--- src/rtl/if_stage_pkg.sv ---
// Shared fetch-stage constants: word sizes, state encodings, reset PC, byte-lane helper.
// Latency: n/a (declarations only).
// Backpressure: n/a.
package if_stage_pkg;

  localparam int ADDR_LEN = 32;
  localparam int INST_LEN = 32;

  localparam logic [INST_LEN-1:0] ZERO_WORD = 32'h0000_0000;
  localparam logic [ADDR_LEN-1:0] RESET_PC_DEFAULT = 32'h0000_0000;

  // Two states: FETCH gathers four bytes, HOLD presents the word downstream.
  localparam int IF_STATE_LEN = 1;
  localparam logic [IF_STATE_LEN-1:0] IF_FETCH = 1'b0;
  localparam logic [IF_STATE_LEN-1:0] IF_HOLD  = 1'b1;

  // Replace byte lane idx of a little-endian word.
  function automatic logic [INST_LEN-1:0] set_byte(input logic [INST_LEN-1:0] w,
                                                   input logic [1:0] idx,
                                                   input logic [7:0] b);
    logic [INST_LEN-1:0] r;
    r = w;
    r[{idx, 3'b000} +: 8] = b;
    return r;
  endfunction

endpackage

--- src/rtl/if_stage_if.sv ---
// Fetch-stage bus bundle: byte memory request/ack side plus IF/ID presentation side.
// Latency: n/a (wires only).
// Backpressure: stall_i holds the presented word; mem_ack_i paces byte fetches.
interface if_stage_if #(
  parameter int ADDR_W = 32
);
  import if_stage_pkg::*;

  logic                stall_i;
  logic                jump_i;
  logic [ADDR_W-1:0]   jump_addr_i;
  logic                mem_req_o;
  logic [ADDR_W-1:0]   mem_addr_o;
  logic                mem_ack_i;
  logic [7:0]          mem_data_i;
  logic                inst_valid_o;
  logic [ADDR_W-1:0]   pc_o;
  logic [INST_LEN-1:0] inst_o;

  // Fetch stage side.
  modport master (
    input  stall_i, jump_i, jump_addr_i, mem_ack_i, mem_data_i,
    output mem_req_o, mem_addr_o, inst_valid_o, pc_o, inst_o
  );

  // Environment side (memory controller, decode, execute).
  modport slave (
    output stall_i, jump_i, jump_addr_i, mem_ack_i, mem_data_i,
    input  mem_req_o, mem_addr_o, inst_valid_o, pc_o, inst_o
  );

endinterface

--- src/rtl/if_stage.sv ---
// Instruction fetch: assembles 32-bit words from four byte fetches and presents {pc, inst}.
// Latency: >=4 cycles request-to-valid, one word per 5 cycles unstalled.
// Backpressure: stall_i holds the word in HOLD; no ack holds the request; rdy=0 freezes all.
module if_stage
  import if_stage_pkg::*;
#(
  parameter int                 ADDR_W   = 32,
  parameter logic [ADDR_W-1:0]  RESET_PC = RESET_PC_DEFAULT
) (
  input  logic    clk,
  input  logic    rst,
  input  logic    rdy,
  if_stage_if.master bus
);

  logic [IF_STATE_LEN-1:0] state_q, state_d;
  logic [1:0]              byte_idx_q, byte_idx_d;
  logic [ADDR_W-1:0]       pc_q, pc_d;
  logic [INST_LEN-1:0]     buf_q, buf_d;
  logic                    valid_q, valid_d;
  logic [ADDR_W-1:0]       pc_out_q, pc_out_d;
  logic [INST_LEN-1:0]     inst_q, inst_d;

  // Memory request is only live while fetching and the pipeline is running.
  always_comb begin
    bus.mem_req_o  = rdy & ~rst & (state_q == IF_FETCH);
    bus.mem_addr_o = pc_q + {{(ADDR_W-2){1'b0}}, byte_idx_q};
    bus.inst_valid_o = valid_q;
    bus.pc_o       = pc_out_q;
    bus.inst_o     = inst_q;
  end

  // Next-state: redirect wins, then byte collection in FETCH, then consumption in HOLD.
  always_comb begin
    state_d    = state_q;
    byte_idx_d = byte_idx_q;
    pc_d       = pc_q;
    buf_d      = buf_q;
    valid_d    = valid_q;
    pc_out_d   = pc_out_q;
    inst_d     = inst_q;
    if (rdy) begin
      if (bus.jump_i) begin
        // Any ack landing this cycle belongs to the abandoned path and is dropped.
        pc_d       = bus.jump_addr_i;
        byte_idx_d = 2'd0;
        buf_d      = ZERO_WORD;
        valid_d    = 1'b0;
        state_d    = IF_FETCH;
      end else if (state_q == IF_FETCH) begin
        if (bus.mem_ack_i) begin
          buf_d = set_byte(buf_q, byte_idx_q, bus.mem_data_i);
          if (byte_idx_q == 2'd3) begin
            inst_d     = {bus.mem_data_i, buf_q[23:0]};
            pc_out_d   = pc_q;
            valid_d    = 1'b1;
            pc_d       = pc_q + ADDR_W'(4);
            byte_idx_d = 2'd0;
            state_d    = IF_HOLD;
          end else begin
            byte_idx_d = byte_idx_q + 2'd1;
          end
        end
      end else begin
        if (!bus.stall_i) begin
          valid_d = 1'b0;
          state_d = IF_FETCH;
        end
      end
    end
  end

  // State registers with synchronous reset; rdy=0 leaves d equal to q.
  always_ff @(posedge clk) begin
    if (rst) begin
      state_q    <= IF_FETCH;
      byte_idx_q <= 2'd0;
      pc_q       <= RESET_PC;
      buf_q      <= ZERO_WORD;
      valid_q    <= 1'b0;
      pc_out_q   <= '0;
      inst_q     <= ZERO_WORD;
    end else begin
      state_q    <= state_d;
      byte_idx_q <= byte_idx_d;
      pc_q       <= pc_d;
      buf_q      <= buf_d;
      valid_q    <= valid_d;
      pc_out_q   <= pc_out_d;
      inst_q     <= inst_d;
    end
  end

endmodule

--- src/flat_wrapper.sv ---
// flat-port wrapper written by rule: the top's interface ports become plain ports
module if_stage_flat import if_stage_pkg::*;
#(
  parameter int                 ADDR_W   = 32,
  parameter logic [ADDR_W-1:0]  RESET_PC = RESET_PC_DEFAULT
)
  (clk, rst, rdy, bus_stall_i, bus_jump_i, bus_jump_addr_i, bus_mem_ack_i, bus_mem_data_i, bus_mem_req_o, bus_mem_addr_o, bus_inst_valid_o, bus_pc_o, bus_inst_o);
  if_stage_if #(.ADDR_W(ADDR_W)) bus_i ();
  input  logic clk;
  input  logic rst;
  input  logic rdy;
  input wire logic [$bits(bus_i.stall_i)-1:0] bus_stall_i;
  input wire logic [$bits(bus_i.jump_i)-1:0] bus_jump_i;
  input wire logic [$bits(bus_i.jump_addr_i)-1:0] bus_jump_addr_i;
  input wire logic [$bits(bus_i.mem_ack_i)-1:0] bus_mem_ack_i;
  input wire logic [$bits(bus_i.mem_data_i)-1:0] bus_mem_data_i;
  output wire logic [$bits(bus_i.mem_req_o)-1:0] bus_mem_req_o;
  output wire logic [$bits(bus_i.mem_addr_o)-1:0] bus_mem_addr_o;
  output wire logic [$bits(bus_i.inst_valid_o)-1:0] bus_inst_valid_o;
  output wire logic [$bits(bus_i.pc_o)-1:0] bus_pc_o;
  output wire logic [$bits(bus_i.inst_o)-1:0] bus_inst_o;
  assign bus_i.stall_i = bus_stall_i;
  assign bus_i.jump_i = bus_jump_i;
  assign bus_i.jump_addr_i = bus_jump_addr_i;
  assign bus_i.mem_ack_i = bus_mem_ack_i;
  assign bus_i.mem_data_i = bus_mem_data_i;
  assign bus_mem_req_o = bus_i.mem_req_o;
  assign bus_mem_addr_o = bus_i.mem_addr_o;
  assign bus_inst_valid_o = bus_i.inst_valid_o;
  assign bus_pc_o = bus_i.pc_o;
  assign bus_inst_o = bus_i.inst_o;
  if_stage #(.ADDR_W(ADDR_W), .RESET_PC(RESET_PC)) u_core (.clk(clk), .rst(rst), .rdy(rdy), .bus(bus_i));
endmodule
--- config.mk ---
export PLATFORM = ihp-sg13g2
export DESIGN_NAME = if_stage_flat
export DESIGN_NICKNAME = d
export VERILOG_FILES = /design/src/rtl/if_stage_pkg.sv /design/src/rtl/if_stage_if.sv /design/src/rtl/if_stage.sv /design/src/flat_wrapper.sv
export SDC_FILE = /design/constraint.sdc
export NUM_CORES = 1
export LEC_CHECK = 0
export BUFFER_PORTS_ARGS = -buffer_cell sg13g2_buf_2
export CAP_MARGIN = 20
export CORE_MARGIN = 20
export CORE_UTILIZATION = 43
export DETAILED_ROUTE_END_ITERATION = 10
export GPL_ROUTABILITY_DRIVEN = 0
export PLACE_DENSITY = 0.62
export SYNTH_ARGS = -nofsm -noshare
export SYNTH_HDL_FRONTEND = slang
export SYNTH_SLANG_ARGS = --single-unit
--- constraint.sdc ---
create_clock -name clk -period 1.8 [get_ports clk]
set_input_delay 0.36 -clock clk [delete_from_list [all_inputs] [get_ports clk]]
set_output_delay 0.36 -clock clk [all_outputs]
set_load 0.02 [all_outputs]
==> results of run 1 <==
## what timing repair did
| action | in CTS | in global routing |
|---|---|---|
| setup buffers | 23 | 23 |
| pin swaps | 20 | 22 |
| gates resized for setup | 25 | 23 |
| endpoints found under the setup margin | 28 | 29 |
## logic make-up (layout without fill, tap and decap cells)
kind of cell           Yosys count  after routing
AO/OA/AOI/OAI                  188            188
XOR/XNOR                        33             33
buffers and inverters          107            362
flip-flops                     124            124
multiplexers                     2              2
other                            1            124
AND/OR/NAND/NOR                343            343
## sequential cells by signal, summed over array words and instances (netlist names)
register and count:
u_core.buf_q 24, u_core.pc_q 32, u_core.state_q 1, u_core.bus.pc_o 32, u_core.bus.inst_o 32, u_core.bus.inst_valid_o 1
u_core.byte_idx_q 2
## layout by cell type, fill, tap and decap left out, types with 4 or more instances in the layout
cell | synthesis | layout
sg13g2_nand2b_1 | 15 | 15
sg13g2_buf_16 | 1 | 16
sg13g2_nor4_1 | 8 | 7
sg13g2_tiehi | 1 | 124
sg13g2_buf_2 | 25 | 160
sg13g2_nor2_2 | 2 | 5
sg13g2_nand4_1 | 13 | 13
sg13g2_and3_1 | 12 | 10
sg13g2_nor3_1 | 20 | 18
sg13g2_and4_1 | 7 | 4
sg13g2_nor2b_1 | 5 | 5
sg13g2_buf_1 | 41 | 122
sg13g2_a21oi_1 | 106 | 106
sg13g2_nand3_1 | 19 | 19
sg13g2_a22oi_1 | 37 | 37
sg13g2_a221oi_1 | 8 | 8
sg13g2_a21o_1 | 6 | 5
sg13g2_nor2_1 | 59 | 56
sg13g2_o21ai_1 | 30 | 30
sg13g2_xor2_1 | 7 | 7
sg13g2_inv_1 | 15 | 19
sg13g2_xnor2_1 | 26 | 26
sg13g2_nand2_1 | 159 | 154
sg13g2_and4_2 | 1 | 4
sg13g2_buf_4 | 6 | 9
sg13g2_dfrbpq_1 | 124 | 112
sg13g2_nand2_2 | 2 | 7
sg13g2_dfrbpq_2 | 0 | 12
sg13g2_nor3_2 | 4 | 6
sg13g2_buf_8 | 19 | 36
sg13g2_and2_1 | 13 | 11
## routing by layer
metal   part of all wire, %  routed length (µm)  track usage, %  vias up
Metal2                   55               16400            22.9     2862
Metal3                   42               12600            13.5      124
Metal1                    -                   -               -     3433
Metal5                    0                   0               0        -
Metal4                  2.5                 748           0.149        0
## critical path, cell delays in order (launching register included)
cell and delay [ns]:
sg13g2_dfrbpq_1 0.18, sg13g2_and4_2 0.21, sg13g2_buf_2 0.09, sg13g2_and4_2 0.23, sg13g2_nand2_2 0.08, sg13g2_nor3_2 0.11, sg13g2_xor2_1 0.15, sg13g2_buf_2 0.13
## where the power goes
group | internal [W] | switching, W
Sequential | 0.00379 | 0.0000220
Combinational | 0.000124 | 0.000228
Clock | 0.00264 | 0.00107
## metrics by stage
step	instances	util, %	TNS [ns]	setup slack, ns
finish	1176	58.1	-0.661	-0.0987
global route	1176	58.1	-2.75	-0.205
CTS	1155	57.2	-1.00	-0.134
detailed placement	1081	50.9	0	0.0966
global placement	1081	50.9	0	0.126
floorplan	921	-	0	0.239
## layout make-up
class	instances	area (µm²)	area share [%]
clock buffer	49	1500	9.13
clock inverter	4	21.8	0.132
inverter	15	81.6	0.496
multi-input combinational	566	5330	32.3
sequential	124	6100	37.0
tie	124	900	5.46
timing repair buffer	294	2540	15.4
## worst max-delay path by stage
stage / from / depth (start not counted) / slack [ns] / to
6_report: u_core.pc_q[15]$_SDFFE_PP0P_ / 7 / -0.1 / bus_mem_addr_o[29]
3_3_place_gp: u_core.pc_q[9]$_SDFFE_PP0P_ / 6 / 0.13 / bus_mem_addr_o[23]
3_5_place_dp: u_core.pc_q[9]$_SDFFE_PP0P_ / 6 / 0.1 / bus_mem_addr_o[23]
5_1_grt: u_core.pc_q[4]$_SDFFE_PP0P_ / 7 / -0.20 / bus_mem_addr_o[23]
4_1_cts: u_core.pc_q[2]$_SDFFE_PP0P_ / 7 / -0.13 / bus_mem_addr_o[23]
2_1_floorplan: u_core.pc_q[15]$_SDFFE_PP0P_ / 9 / 0.24 / bus_mem_addr_o[29]
==> impl_metrics.prom, run 1 <==
# TYPE chip_impl_metric gauge
chip_impl_info{name="outcome",value="finished with violations"} 1
chip_impl_info{name="violations",value="max-fanout violations, negative setup slack"} 1
chip_impl_info{name="start_point_of_the_worst_hold_path",value="bus_jump_addr_i[1]"} 1
chip_impl_info{name="main_combinational_cell_family_by_area_after_synthesis",value="simple AND/OR/NAND/NOR gates"} 1
chip_impl_metric{name="grt_pass1_wl",unit="µm"} 45500
chip_impl_metric{name="post_drt_wl_per_cell",unit="µm"} 25.3
chip_impl_metric{name="ir_drop",unit="mV"} 14.3
chip_impl_metric{name="grtUsageTotal",unit="%"} 8.86
chip_impl_metric{name="ys_warn_count",unit=""} 1
chip_impl_metric{name="pin_count",unit=""} 144
chip_impl_metric{name="final.setup_skew",unit="ns"} 0.00476
chip_impl_metric{name="setup_viol_count_final",unit=""} 14
chip_impl_metric{name="num_tap_cells",unit=""} 0
chip_impl_metric{name="drt_drc_violations_left",unit=""} 0
chip_impl_metric{name="worst_hold_path.num_cells",unit=""} 3
chip_impl_metric{name="design_power_total",unit="W"} 0.00786
chip_impl_metric{name="clkTransAtPathRegs",unit="ns"} 0.02
chip_impl_metric{name="netlist.area_leader.share",unit="%"} 48.5
chip_impl_metric{name="p_per_area",unit="mW/mm²"} 477
chip_impl_metric{name="cap_viol_max_count",unit=""} 0
chip_impl_metric{name="compound_gate_portion_of_the_synthesized_area",unit="%"} 14.7
chip_impl_metric{name="slew-limit-headroom",unit="%"} 82.2
chip_impl_metric{name="tritoncts_num_sinks",unit=""} 124
chip_impl_info{name="tritoncts",value="built"} 1
chip_impl_metric{name="postRouteAntennaNets",unit=""} 0
chip_impl_metric{name="timing.final.hold_violations",unit=""} 0
chip_impl_metric{name="chipHeight",unit="µm"} 211
chip_impl_metric{name="fp.dieArea",unit="mm²"} 0.0444
chip_impl_metric{name="reg2reg_slack",unit="ns"} 0.31
chip_impl_metric{name="total_leakage_power",unit="nW"} 826
chip_impl_metric{name="place.port_buffers",unit=""} 143
chip_impl_metric{name="synth_simple_gate_area_share",unit="%"} 23.2
chip_impl_info{name="rr_startpoint",value="u_core.byte_idx_q[1]$_SDFFE_PP0P_"} 1
chip_impl_metric{name="worstRegToRegCells",unit=""} 8
chip_impl_metric{name="syn2layout_area_growth",unit="%"} 31.4
chip_impl_info{name="rsz0062_at_grt",value="yes"} 1
chip_impl_metric{name="worst_skew_pair.late_latency",unit="ns"} 0.37
chip_impl_metric{name="detail_route.first_pass.iterations",unit=""} 4
chip_impl_metric{name="syn_avg_cell_area",unit="µm²"} 15.7
chip_impl_info{name="cts_root_buf",value="sg13g2_buf_8"} 1
chip_impl_metric{name="crit_required",unit="ns"} 1.44
chip_impl_metric{name="nFillCells",unit=""} 1632
chip_impl_metric{name="fanout_violations",unit=""} 1
chip_impl_metric{name="critical_path_arrival",unit="ns"} 1.54
chip_impl_info{name="path_class",value="flop to output port"} 1
chip_impl_metric{name="grt_overflow",unit=""} 0
chip_impl_metric{name="timing.final.ws_setup",unit="ns"} -0.0987
chip_impl_metric{name="dr.first_iter.drc_count",unit=""} 272
chip_impl_metric{name="initial_core_util",unit="%"} 44.2
chip_impl_metric{name="cts_max_level",unit=""} 5
chip_impl_metric{name="routed_wirelength",unit="µm"} 29800
chip_impl_metric{name="hold_buffer_count_at_cts",unit=""} 0
chip_impl_info{name="reg2reg_to",value="u_core.pc_q[18]$_SDFFE_PP0P_"} 1
chip_impl_info{name="synth_top_cells_by_count",value="159 x sg13g2_nand2_1, 124 x sg13g2_dfrbpq_1, 106 x sg13g2_a21oi_1"} 1
chip_impl_metric{name="post_dp_cell_area",unit="mm²"} 0.0144
chip_impl_metric{name="place.detailed.hpwl",unit="µm"} 22900
chip_impl_info{name="netlist.top_cell.by_area",value="sg13g2_dfrbpq_1"} 1
chip_impl_metric{name="synth.lib_cells_used.distinct",unit=""} 36
chip_impl_info{name="yosysMostFrequentCell",value="sg13g2_nand2_1"} 1
chip_impl_metric{name="number_of_nets_in_the_finished_design",unit=""} 1220
chip_impl_metric{name="layout_worst_path_cycle_share",unit="%"} 105
chip_impl_metric{name="slew_viol_final",unit=""} 0
chip_impl_metric{name="first_global_vias",unit=""} 6644
chip_impl_metric{name="syn-cell-area",unit="mm²"} 0.0125
chip_impl_metric{name="antenna_cells",unit=""} 0
chip_impl_metric{name="critical_path_peak_fanout",unit=""} 4
chip_impl_metric{name="drive_above_1_share",unit="%"} 22.4
chip_impl_metric{name="yosys-mux-area-fraction",unit="%"} 0.290
chip_impl_metric{name="pin_count_of_the_biggest_net_entering_global_routing",unit=""} 17
chip_impl_info{name="yosys_most_used_dff",value="sg13g2_dfrbpq_1"} 1
chip_impl_metric{name="grt_antenna_before_repair",unit=""} 0
chip_impl_metric{name="floorplan.rows",unit=""} 44
chip_impl_metric{name="yosysSeqAreaShare",unit="%"} 48.5
chip_impl_metric{name="die_w",unit="µm"} 211
chip_impl_info{name="min_delay_worst_endpoint",value="u_core.pc_q[1]$_SDFFE_PP0P_"} 1
chip_impl_metric{name="postSynthCellCount",unit=""} 798
chip_impl_info{name="cp-start-kind",value="flop"} 1
chip_impl_info{name="type_of_destination_of_the_critical_path",value="output port"} 1
chip_impl_metric{name="worst_hold_slack",unit="ns"} 0.178
chip_impl_metric{name="synth_xor_area_share",unit="%"} 3.82
chip_impl_info{name="class_of_the_tightest_hold_or_removal_check",value="primary input to flop"} 1
chip_impl_metric{name="vias_per_cell",unit=""} 5.46
chip_impl_metric{name="worst_slew_pin_slew",unit="ns"} 0.446
chip_impl_metric{name="post-route-min-period",unit="ns"} 1.90
chip_impl_metric{name="core_area",unit="mm²"} 0.0283
chip_impl_metric{name="fmax",unit="GHz"} 0.527
chip_impl_metric{name="ctsLongestPathBuffers",unit=""} 3
chip_impl_metric{name="via_count",unit=""} 6419
chip_impl_metric{name="cts-buffers-inserted",unit=""} 49
chip_impl_metric{name="postSynthRegisterBits",unit=""} 124
chip_impl_info{name="synthTopCellsByArea",value="sg13g2_dfrbpq_1 48%, sg13g2_nand2_1 9.2%, sg13g2_a21oi_1 7.7%"} 1
chip_impl_metric{name="final_design_area_excluding_fillers",unit="mm²"} 0.0165
(Power assumes the default switching activity.)
==> inputs of run 2 (changes only) <==
==> constraint.sdc (replaced) <==
create_clock -name clk -period 2.4 [get_ports clk]
set_input_delay 0.48 -clock clk [delete_from_list [all_inputs] [get_ports clk]]
set_output_delay 0.48 -clock clk [all_outputs]
set_load 0.02 [all_outputs]
==> impl_metrics.prom, run 2 (same netlist as run 1, synthesis figures left out) <==
# TYPE chip_impl_metric gauge
chip_impl_metric{name="layout_worst_path_cycle_share",unit="%"} 94.7
chip_impl_metric{name="post_drt_wl_per_cell",unit="µm"} 25.6
chip_impl_metric{name="grtUsageTotal",unit="%"} 8.48
chip_impl_metric{name="num_tap_cells",unit=""} 0
chip_impl_info{name="tritoncts",value="built"} 1
chip_impl_info{name="type_of_destination_of_the_critical_path",value="output port"} 1
chip_impl_metric{name="core_area",unit="mm²"} 0.0283
chip_impl_metric{name="critical_path_arrival",unit="ns"} 1.79
chip_impl_metric{name="syn2layout_area_growth",unit="%"} 25.8
chip_impl_metric{name="place.port_buffers",unit=""} 143
chip_impl_metric{name="grt_pass1_wl",unit="µm"} 43200
chip_impl_metric{name="drive_above_1_share",unit="%"} 19.0
chip_impl_metric{name="die_w",unit="µm"} 211
chip_impl_metric{name="final.setup_skew",unit="ns"} 0.00488
chip_impl_metric{name="cp_slowest_stage_delay",unit="ns"} 0.31
chip_impl_info{name="layout.cells.most_common_list",value="159 x sg13g2_nand2_1, 146 x sg13g2_buf_2, 124 x sg13g2_dfrbpq_1, 124 x sg13g2_tiehi, 106 x sg13g2_a21oi_1"} 1
chip_impl_metric{name="worst_skew_pair.late_latency",unit="ns"} 0.37
chip_impl_info{name="cts_root_buf",value="sg13g2_buf_8"} 1
chip_impl_metric{name="cts-buffers-inserted",unit=""} 49
chip_impl_metric{name="post_dp_cell_area",unit="mm²"} 0.0142
chip_impl_metric{name="pin_count_of_the_biggest_net_entering_global_routing",unit=""} 17
chip_impl_metric{name="ir_drop",unit="mV"} 6.48
chip_impl_metric{name="total_leakage_power",unit="nW"} 861
chip_impl_metric{name="initial_core_util",unit="%"} 44.2
chip_impl_metric{name="crit_required",unit="ns"} 1.92
chip_impl_metric{name="first_global_vias",unit=""} 6365
chip_impl_metric{name="ctsLongestPathBuffers",unit=""} 3
chip_impl_info{name="outcome",value="finished with violations"} 1
chip_impl_metric{name="dr.first_iter.drc_count",unit=""} 285
chip_impl_metric{name="tritoncts_num_sinks",unit=""} 124
chip_impl_metric{name="nFillCells",unit=""} 1645
chip_impl_info{name="cp-start-kind",value="flop"} 1
chip_impl_metric{name="fp.dieArea",unit="mm²"} 0.0444
chip_impl_metric{name="floorplan.rows",unit=""} 44
chip_impl_info{name="violations",value="max-fanout violations"} 1
chip_impl_metric{name="number_of_nets_in_the_finished_design",unit=""} 1151
chip_impl_metric{name="final_design_area_excluding_fillers",unit="mm²"} 0.0158
chip_impl_metric{name="worst_slew_pin_slew",unit="ns"} 0.452
chip_impl_metric{name="drt_drc_violations_left",unit=""} 0
chip_impl_metric{name="setup-tns-final",unit="ns"} 0
chip_impl_info{name="rsz0062_at_grt",value="no"} 1
chip_impl_metric{name="pin_count",unit=""} 144
chip_impl_metric{name="fmax",unit="GHz"} 0.440
chip_impl_metric{name="cts_max_level",unit=""} 5
chip_impl_metric{name="setup_viol_count_final",unit=""} 0
chip_impl_metric{name="post-route-min-period",unit="ns"} 2.27
chip_impl_info{name="worstPathCellList",value="and4_1, and4_1, nand2_1, nor3_2, xor2_1, buf_2"} 1
chip_impl_metric{name="timing.final.hold_violations",unit=""} 0
chip_impl_metric{name="grt_antenna_before_repair",unit=""} 0
chip_impl_metric{name="slew_viol_final",unit=""} 0
chip_impl_metric{name="cap_viol_max_count",unit=""} 0
chip_impl_metric{name="postRouteAntennaNets",unit=""} 0
chip_impl_metric{name="multi_input_area",unit="mm²"} 0.00527
chip_impl_metric{name="routed_wirelength",unit="µm"} 28400
chip_impl_info{name="class_of_the_tightest_hold_or_removal_check",value="flop to flop"} 1
chip_impl_metric{name="detail_route.first_pass.iterations",unit=""} 4
chip_impl_metric{name="grt_overflow",unit=""} 0
chip_impl_metric{name="chipHeight",unit="µm"} 211
chip_impl_metric{name="via_count",unit=""} 6185
chip_impl_info{name="path_class",value="flop to output port"} 1
chip_impl_info{name="most_common_cell_after_layout_fill_and_taps_aside",value="sg13g2_nand2_1"} 1
chip_impl_metric{name="antenna_cells",unit=""} 0
chip_impl_metric{name="ff_latch_area",unit="mm²"} 0.00607
chip_impl_metric{name="p_per_area",unit="mW/mm²"} 373
chip_impl_info{name="crit_path_frequent_cell",value="sg13g2_and4_1"} 1
chip_impl_metric{name="vias_per_cell",unit=""} 5.59
chip_impl_metric{name="clkTransAtPathRegs",unit="ns"} 0.02
chip_impl_metric{name="worst_hold_slack",unit="ns"} 0.287
chip_impl_metric{name="critical_path_peak_fanout",unit=""} 8
chip_impl_metric{name="slew-limit-headroom",unit="%"} 82.0
chip_impl_metric{name="place.detailed.hpwl",unit="µm"} 22200
chip_impl_metric{name="fanout_violations",unit=""} 1
chip_impl_info{name="crit_slowest_cell",value="sg13g2_and4_1"} 1
run 2: worst paths after layout:
path | startpoint | to | slack (ns) | depth (start not counted)
hold reg to reg | u_core.bus.inst_valid_o$_SDFFE_PP0P_ | u_core.bus.inst_valid_o$_SDFFE_PP0P_ | 0.29 | 2
setup / recovery | u_core.pc_q[4]$_SDFFE_PP0P_ | bus_mem_addr_o[26] | 0.13 | 6
setup reg to reg | u_core.byte_idx_q[1]$_SDFFE_PP0P_ | u_core.pc_q[28]$_SDFFE_PP0P_ | 0.75 | 8
hold / removal | u_core.bus.inst_valid_o$_SDFFE_PP0P_ | u_core.bus.inst_valid_o$_SDFFE_PP0P_ | 0.29 | 2
run 2: timing repair:
item | in CTS | in global routing
hold buffers | 0 | 0
resized for setup | 0 | 1
endpoints found under the setup margin | 0 | 10
setup buffers | 0 | 4
run 2: layout make-up:
cell class	count	share of cell area (%)
multi-input cells	566	33.4
repair buffers	225	12.1
tie cells	124	5.71
flip-flops and latches	124	38.5
clock inverters	4	0.138
inverters	15	0.518
clock buffers	49	9.54
run 2: critical path, delay by kind of cell, from the launching register on:
family        cells  cell delay, ns
xor+xnor          1            0.16
buf+inv           1            0.14
flops             1            0.25
simple gates      4            0.88
run 2: metal layers:
| metal | track usage (%) | share of wire (%) | up-vias | wire length (µm) |
|---|---|---|---|---|
| Metal1 | - | - | 3299 | - |
| Metal2 | 21.7 | 55 | 2792 | 15700 |
| Metal3 | 13.2 | 43 | 94 | 12200 |
| Metal4 | 0 | 1.7 | 0 | 478 |
| Metal5 | 0 | 0 | - | 0 |
run 2: per-stage QoR:
step                total power, W  setup slack, ns  util (%)  cells
floorplan                  0.00305            0.719         -    921
global placement           0.00312            0.425      50.0   1050
detailed placement         0.00312            0.420      50.0   1050
CTS                        0.00590           0.0224      55.4   1103
global route               0.00604          0.00604      55.6   1107
finish                     0.00588            0.126      55.6   1107
run 2: where the power goes:
group          switching, W  internal [W]
combinational      0.000156     0.0000822
clock              0.000795       0.00198
sequential        0.0000262       0.00284
==> inputs of run 3 (changes only) <==
==> constraint.sdc (replaced) <==
create_clock -name clk -period 2.3 [get_ports clk]
set_input_delay 0.46 -clock clk [delete_from_list [all_inputs] [get_ports clk]]
set_output_delay 0.46 -clock clk [all_outputs]
set_load 0.02 [all_outputs]
==> impl_metrics.prom, run 3 (same netlist as run 1, synthesis figures left out) <==
# TYPE chip_impl_metric gauge
chip_impl_info{name="outcome",value="finished with violations"} 1
chip_impl_metric{name="vias_per_cell",unit=""} 5.70
chip_impl_metric{name="drt_drc_violations_left",unit=""} 0
chip_impl_metric{name="placed_cells_incl_taps",unit=""} 1047
chip_impl_metric{name="total_leakage_power",unit="nW"} 865
chip_impl_info{name="cts_root_buf",value="sg13g2_buf_8"} 1
chip_impl_info{name="path_class",value="flop to output port"} 1
chip_impl_metric{name="postRouteAntennaNets",unit=""} 0
chip_impl_metric{name="routed_wirelength",unit="µm"} 28600
chip_impl_metric{name="fanout_violations",unit=""} 1
chip_impl_metric{name="worst_slew_pin_slew",unit="ns"} 0.451
chip_impl_metric{name="timing.final.hold_violations",unit=""} 0
chip_impl_metric{name="cts-buffers-inserted",unit=""} 49
chip_impl_metric{name="slew-limit-headroom",unit="%"} 82.0
chip_impl_metric{name="place.detailed.hpwl",unit="µm"} 22200
chip_impl_metric{name="cp_slowest_stage_delay",unit="ns"} 0.29
chip_impl_metric{name="slew_viol_final",unit=""} 0
chip_impl_metric{name="number_of_nets_in_the_finished_design",unit=""} 1153
chip_impl_info{name="reg2reg_to",value="u_core.pc_q[26]$_SDFFE_PP0P_"} 1
chip_impl_metric{name="nFillCells",unit=""} 1617
chip_impl_metric{name="chipHeight",unit="µm"} 211
chip_impl_info{name="tritoncts",value="built"} 1
chip_impl_metric{name="grt_overflow",unit=""} 0
chip_impl_info{name="most_common_cell_after_layout_fill_and_taps_aside",value="sg13g2_nand2_1"} 1
chip_impl_metric{name="cap_viol_max_count",unit=""} 0
chip_impl_metric{name="pin_count_of_the_biggest_net_entering_global_routing",unit=""} 17
chip_impl_metric{name="final_core_utilization",unit="%"} 55.8
chip_impl_metric{name="antenna_cells",unit=""} 0
chip_impl_info{name="worstPathCellList",value="and4_2, nand4_1, buf_4, nor3_2, buf_2, nand3_1, xnor2_1, buf_2"} 1
chip_impl_metric{name="crit_buf_inv",unit=""} 3
chip_impl_metric{name="die_w",unit="µm"} 211
chip_impl_metric{name="core_area",unit="mm²"} 0.0283
chip_impl_info{name="violations",value="max-fanout violations"} 1
chip_impl_metric{name="ctsLongestPathBuffers",unit=""} 3
chip_impl_metric{name="p_per_area",unit="mW/mm²"} 388
chip_impl_metric{name="first_global_vias",unit=""} 6484
chip_impl_info{name="rr_startpoint",value="u_core.byte_idx_q[1]$_SDFFE_PP0P_"} 1
chip_impl_metric{name="clkTransAtPathRegs",unit="ns"} 0.03
chip_impl_metric{name="fmax",unit="GHz"} 0.454
chip_impl_info{name="path_delay_family",value="simple AND/OR/NAND/NOR gates"} 1
chip_impl_info{name="crit_slowest_cell",value="sg13g2_and4_2"} 1
chip_impl_metric{name="grt_antenna_before_repair",unit=""} 0
chip_impl_metric{name="num_tap_cells",unit=""} 0
chip_impl_metric{name="tritoncts_num_sinks",unit=""} 124
chip_impl_metric{name="ir_drop",unit="mV"} 9.71
chip_impl_info{name="start_point_of_the_worst_hold_path",value="u_core.bus.inst_valid_o$_SDFFE_PP0P_"} 1
chip_impl_metric{name="grtUsageTotal",unit="%"} 8.56
chip_impl_info{name="crit_path_frequent_cell",value="sg13g2_buf_2"} 1
chip_impl_metric{name="drive_above_1_share",unit="%"} 19.7
chip_impl_metric{name="post_drt_wl_per_cell",unit="µm"} 25.8
chip_impl_info{name="type_of_destination_of_the_critical_path",value="output port"} 1
chip_impl_metric{name="ff_latch_area",unit="mm²"} 0.00607
chip_impl_metric{name="detail_route.first_pass.iterations",unit=""} 4
chip_impl_metric{name="multi_input_area",unit="mm²"} 0.00529
chip_impl_metric{name="reg2reg_slack",unit="ns"} 0.65
chip_impl_metric{name="layout_worst_path_cycle_share",unit="%"} 95.7
chip_impl_metric{name="worst_hold_slack",unit="ns"} 0.282
chip_impl_metric{name="syn2layout_area_growth",unit="%"} 26.2
chip_impl_info{name="layout.cells.most_common_list",value="159 x sg13g2_nand2_1, 149 x sg13g2_buf_2, 124 x sg13g2_dfrbpq_1, 124 x sg13g2_tiehi, 106 x sg13g2_a21oi_1"} 1
chip_impl_metric{name="cts_max_level",unit=""} 5
chip_impl_metric{name="initial_core_util",unit="%"} 44.2
chip_impl_metric{name="worstRegToRegCells",unit=""} 8
chip_impl_info{name="class_of_the_tightest_hold_or_removal_check",value="flop to flop"} 1
chip_impl_metric{name="worst_skew_pair.late_latency",unit="ns"} 0.38
chip_impl_metric{name="finish.cell_count_without_fillers",unit=""} 1109
chip_impl_info{name="critical_path.endpoint",value="bus_mem_addr_o[28]"} 1
chip_impl_metric{name="grt_pass1_wl",unit="µm"} 43700
chip_impl_metric{name="worst-path-stages",unit=""} 8
chip_impl_info{name="startpoint",value="u_core.pc_q[4]$_SDFFE_PP0P_"} 1
chip_impl_metric{name="setup-tns-final",unit="ns"} 0
chip_impl_metric{name="floorplan.rows",unit=""} 44
chip_impl_metric{name="final.setup_skew",unit="ns"} 0.0159
chip_impl_metric{name="setup_viol_count_final",unit=""} 0
chip_impl_metric{name="via_count",unit=""} 6324
chip_impl_info{name="cp-start-kind",value="flop"} 1
chip_impl_metric{name="dr.first_iter.drc_count",unit=""} 356
chip_impl_metric{name="critical_path_peak_fanout",unit=""} 8
chip_impl_metric{name="critical_path_arrival",unit="ns"} 1.74
chip_impl_metric{name="pin_count",unit=""} 144
chip_impl_metric{name="place.port_buffers",unit=""} 143
chip_impl_metric{name="crit_required",unit="ns"} 1.84
chip_impl_metric{name="post-route-min-period",unit="ns"} 2.20
chip_impl_metric{name="fp.dieArea",unit="mm²"} 0.0444
==> run 3: cell types whose count changed in the layout (fill, tap and decap cells not counted) <==
cell / previous run / this run
sg13g2_nor3_2: 4 / 5
sg13g2_buf_1: 77 / 75
sg13g2_nor2_1: 59 / 58
sg13g2_nor3_1: 20 / 19
sg13g2_nor2_2: 2 / 3
sg13g2_buf_4: 2 / 3
sg13g2_buf_2: 146 / 149
sg13g2_and4_2: 1 / 4
sg13g2_and4_1: 7 / 4
==> run 3: worst min-delay path by stage <==
| stage | slack [ns] | to | cells after the start |
|---|---|---|---|
| after global placement | 0.28 | u_core.bus.inst_valid_o$_SDFFE_PP0P_ | 2 |
| after floorplan | 0.27 | u_core.bus.inst_o[16]$_SDFFE_PP0P_ | 2 |
| final | 0.28 | u_core.bus.inst_valid_o$_SDFFE_PP0P_ | 2 |
| after global routing | 0.25 | u_core.bus.inst_o[25]$_SDFFE_PP0P_ | 3 |
| after CTS | 0.27 | u_core.pc_q[0]$_SDFFE_PP0P_ | 3 |
| after detailed placement | 0.28 | u_core.bus.inst_valid_o$_SDFFE_PP0P_ | 2 |
==> run 3: per-stage QoR <==
step	setup WS, ns	area [µm²]	total power, W
floorplan	0.639	13400	0.00318
global placement	0.359	14200	0.00325
detailed placement	0.331	14200	0.00325
CTS	0.00627	15700	0.00615
global route	-0.0158	15800	0.00631
finish	0.0987	15800	0.00613
==> run 3: layout make-up <==
cell class / instances / share of cell area, %
clock inverter: 4 / 0.138
inverter: 15 / 0.516
multi-input combinational: 566 / 33.4
tie: 124 / 5.69
clock buffer: 49 / 9.51
sequential: 124 / 38.4
timing repair buffer: 227 / 12.3
==> run 3: routing by layer <==
layer,up-vias,global-route usage (%),wire length [µm]
Metal4,0,0.149,1180
Metal1,3302,-,-
Metal3,168,13.1,12300
Metal5,-,0,0
Metal2,2854,22.1,15100
==> run 3: report_power, final <==
group	switching, W	total [W]	internal [W]
registers	0.0000270	0.00299	0.00296
logic	0.000162	0.000247	0.0000852
clock network	0.000827	0.00289	0.00206
total	0.00102	0.00613	0.00511
==> run 3: what timing repair did <==
action | CTS | global route
resized for setup | 0 | 6
setup buffers | 2 | 7
setup endpoints to repair | 5 | 10
hold buffers | 0 | 0
pin swaps | 1 | 4
==> run 3: tightest hold or removal path, cell delays in order (launching register included) <==
cell and delay [ns]:
sg13g2_dfrbpq_1 0.17, sg13g2_a21oi_1 0.04, sg13g2_nor3_1 0.03
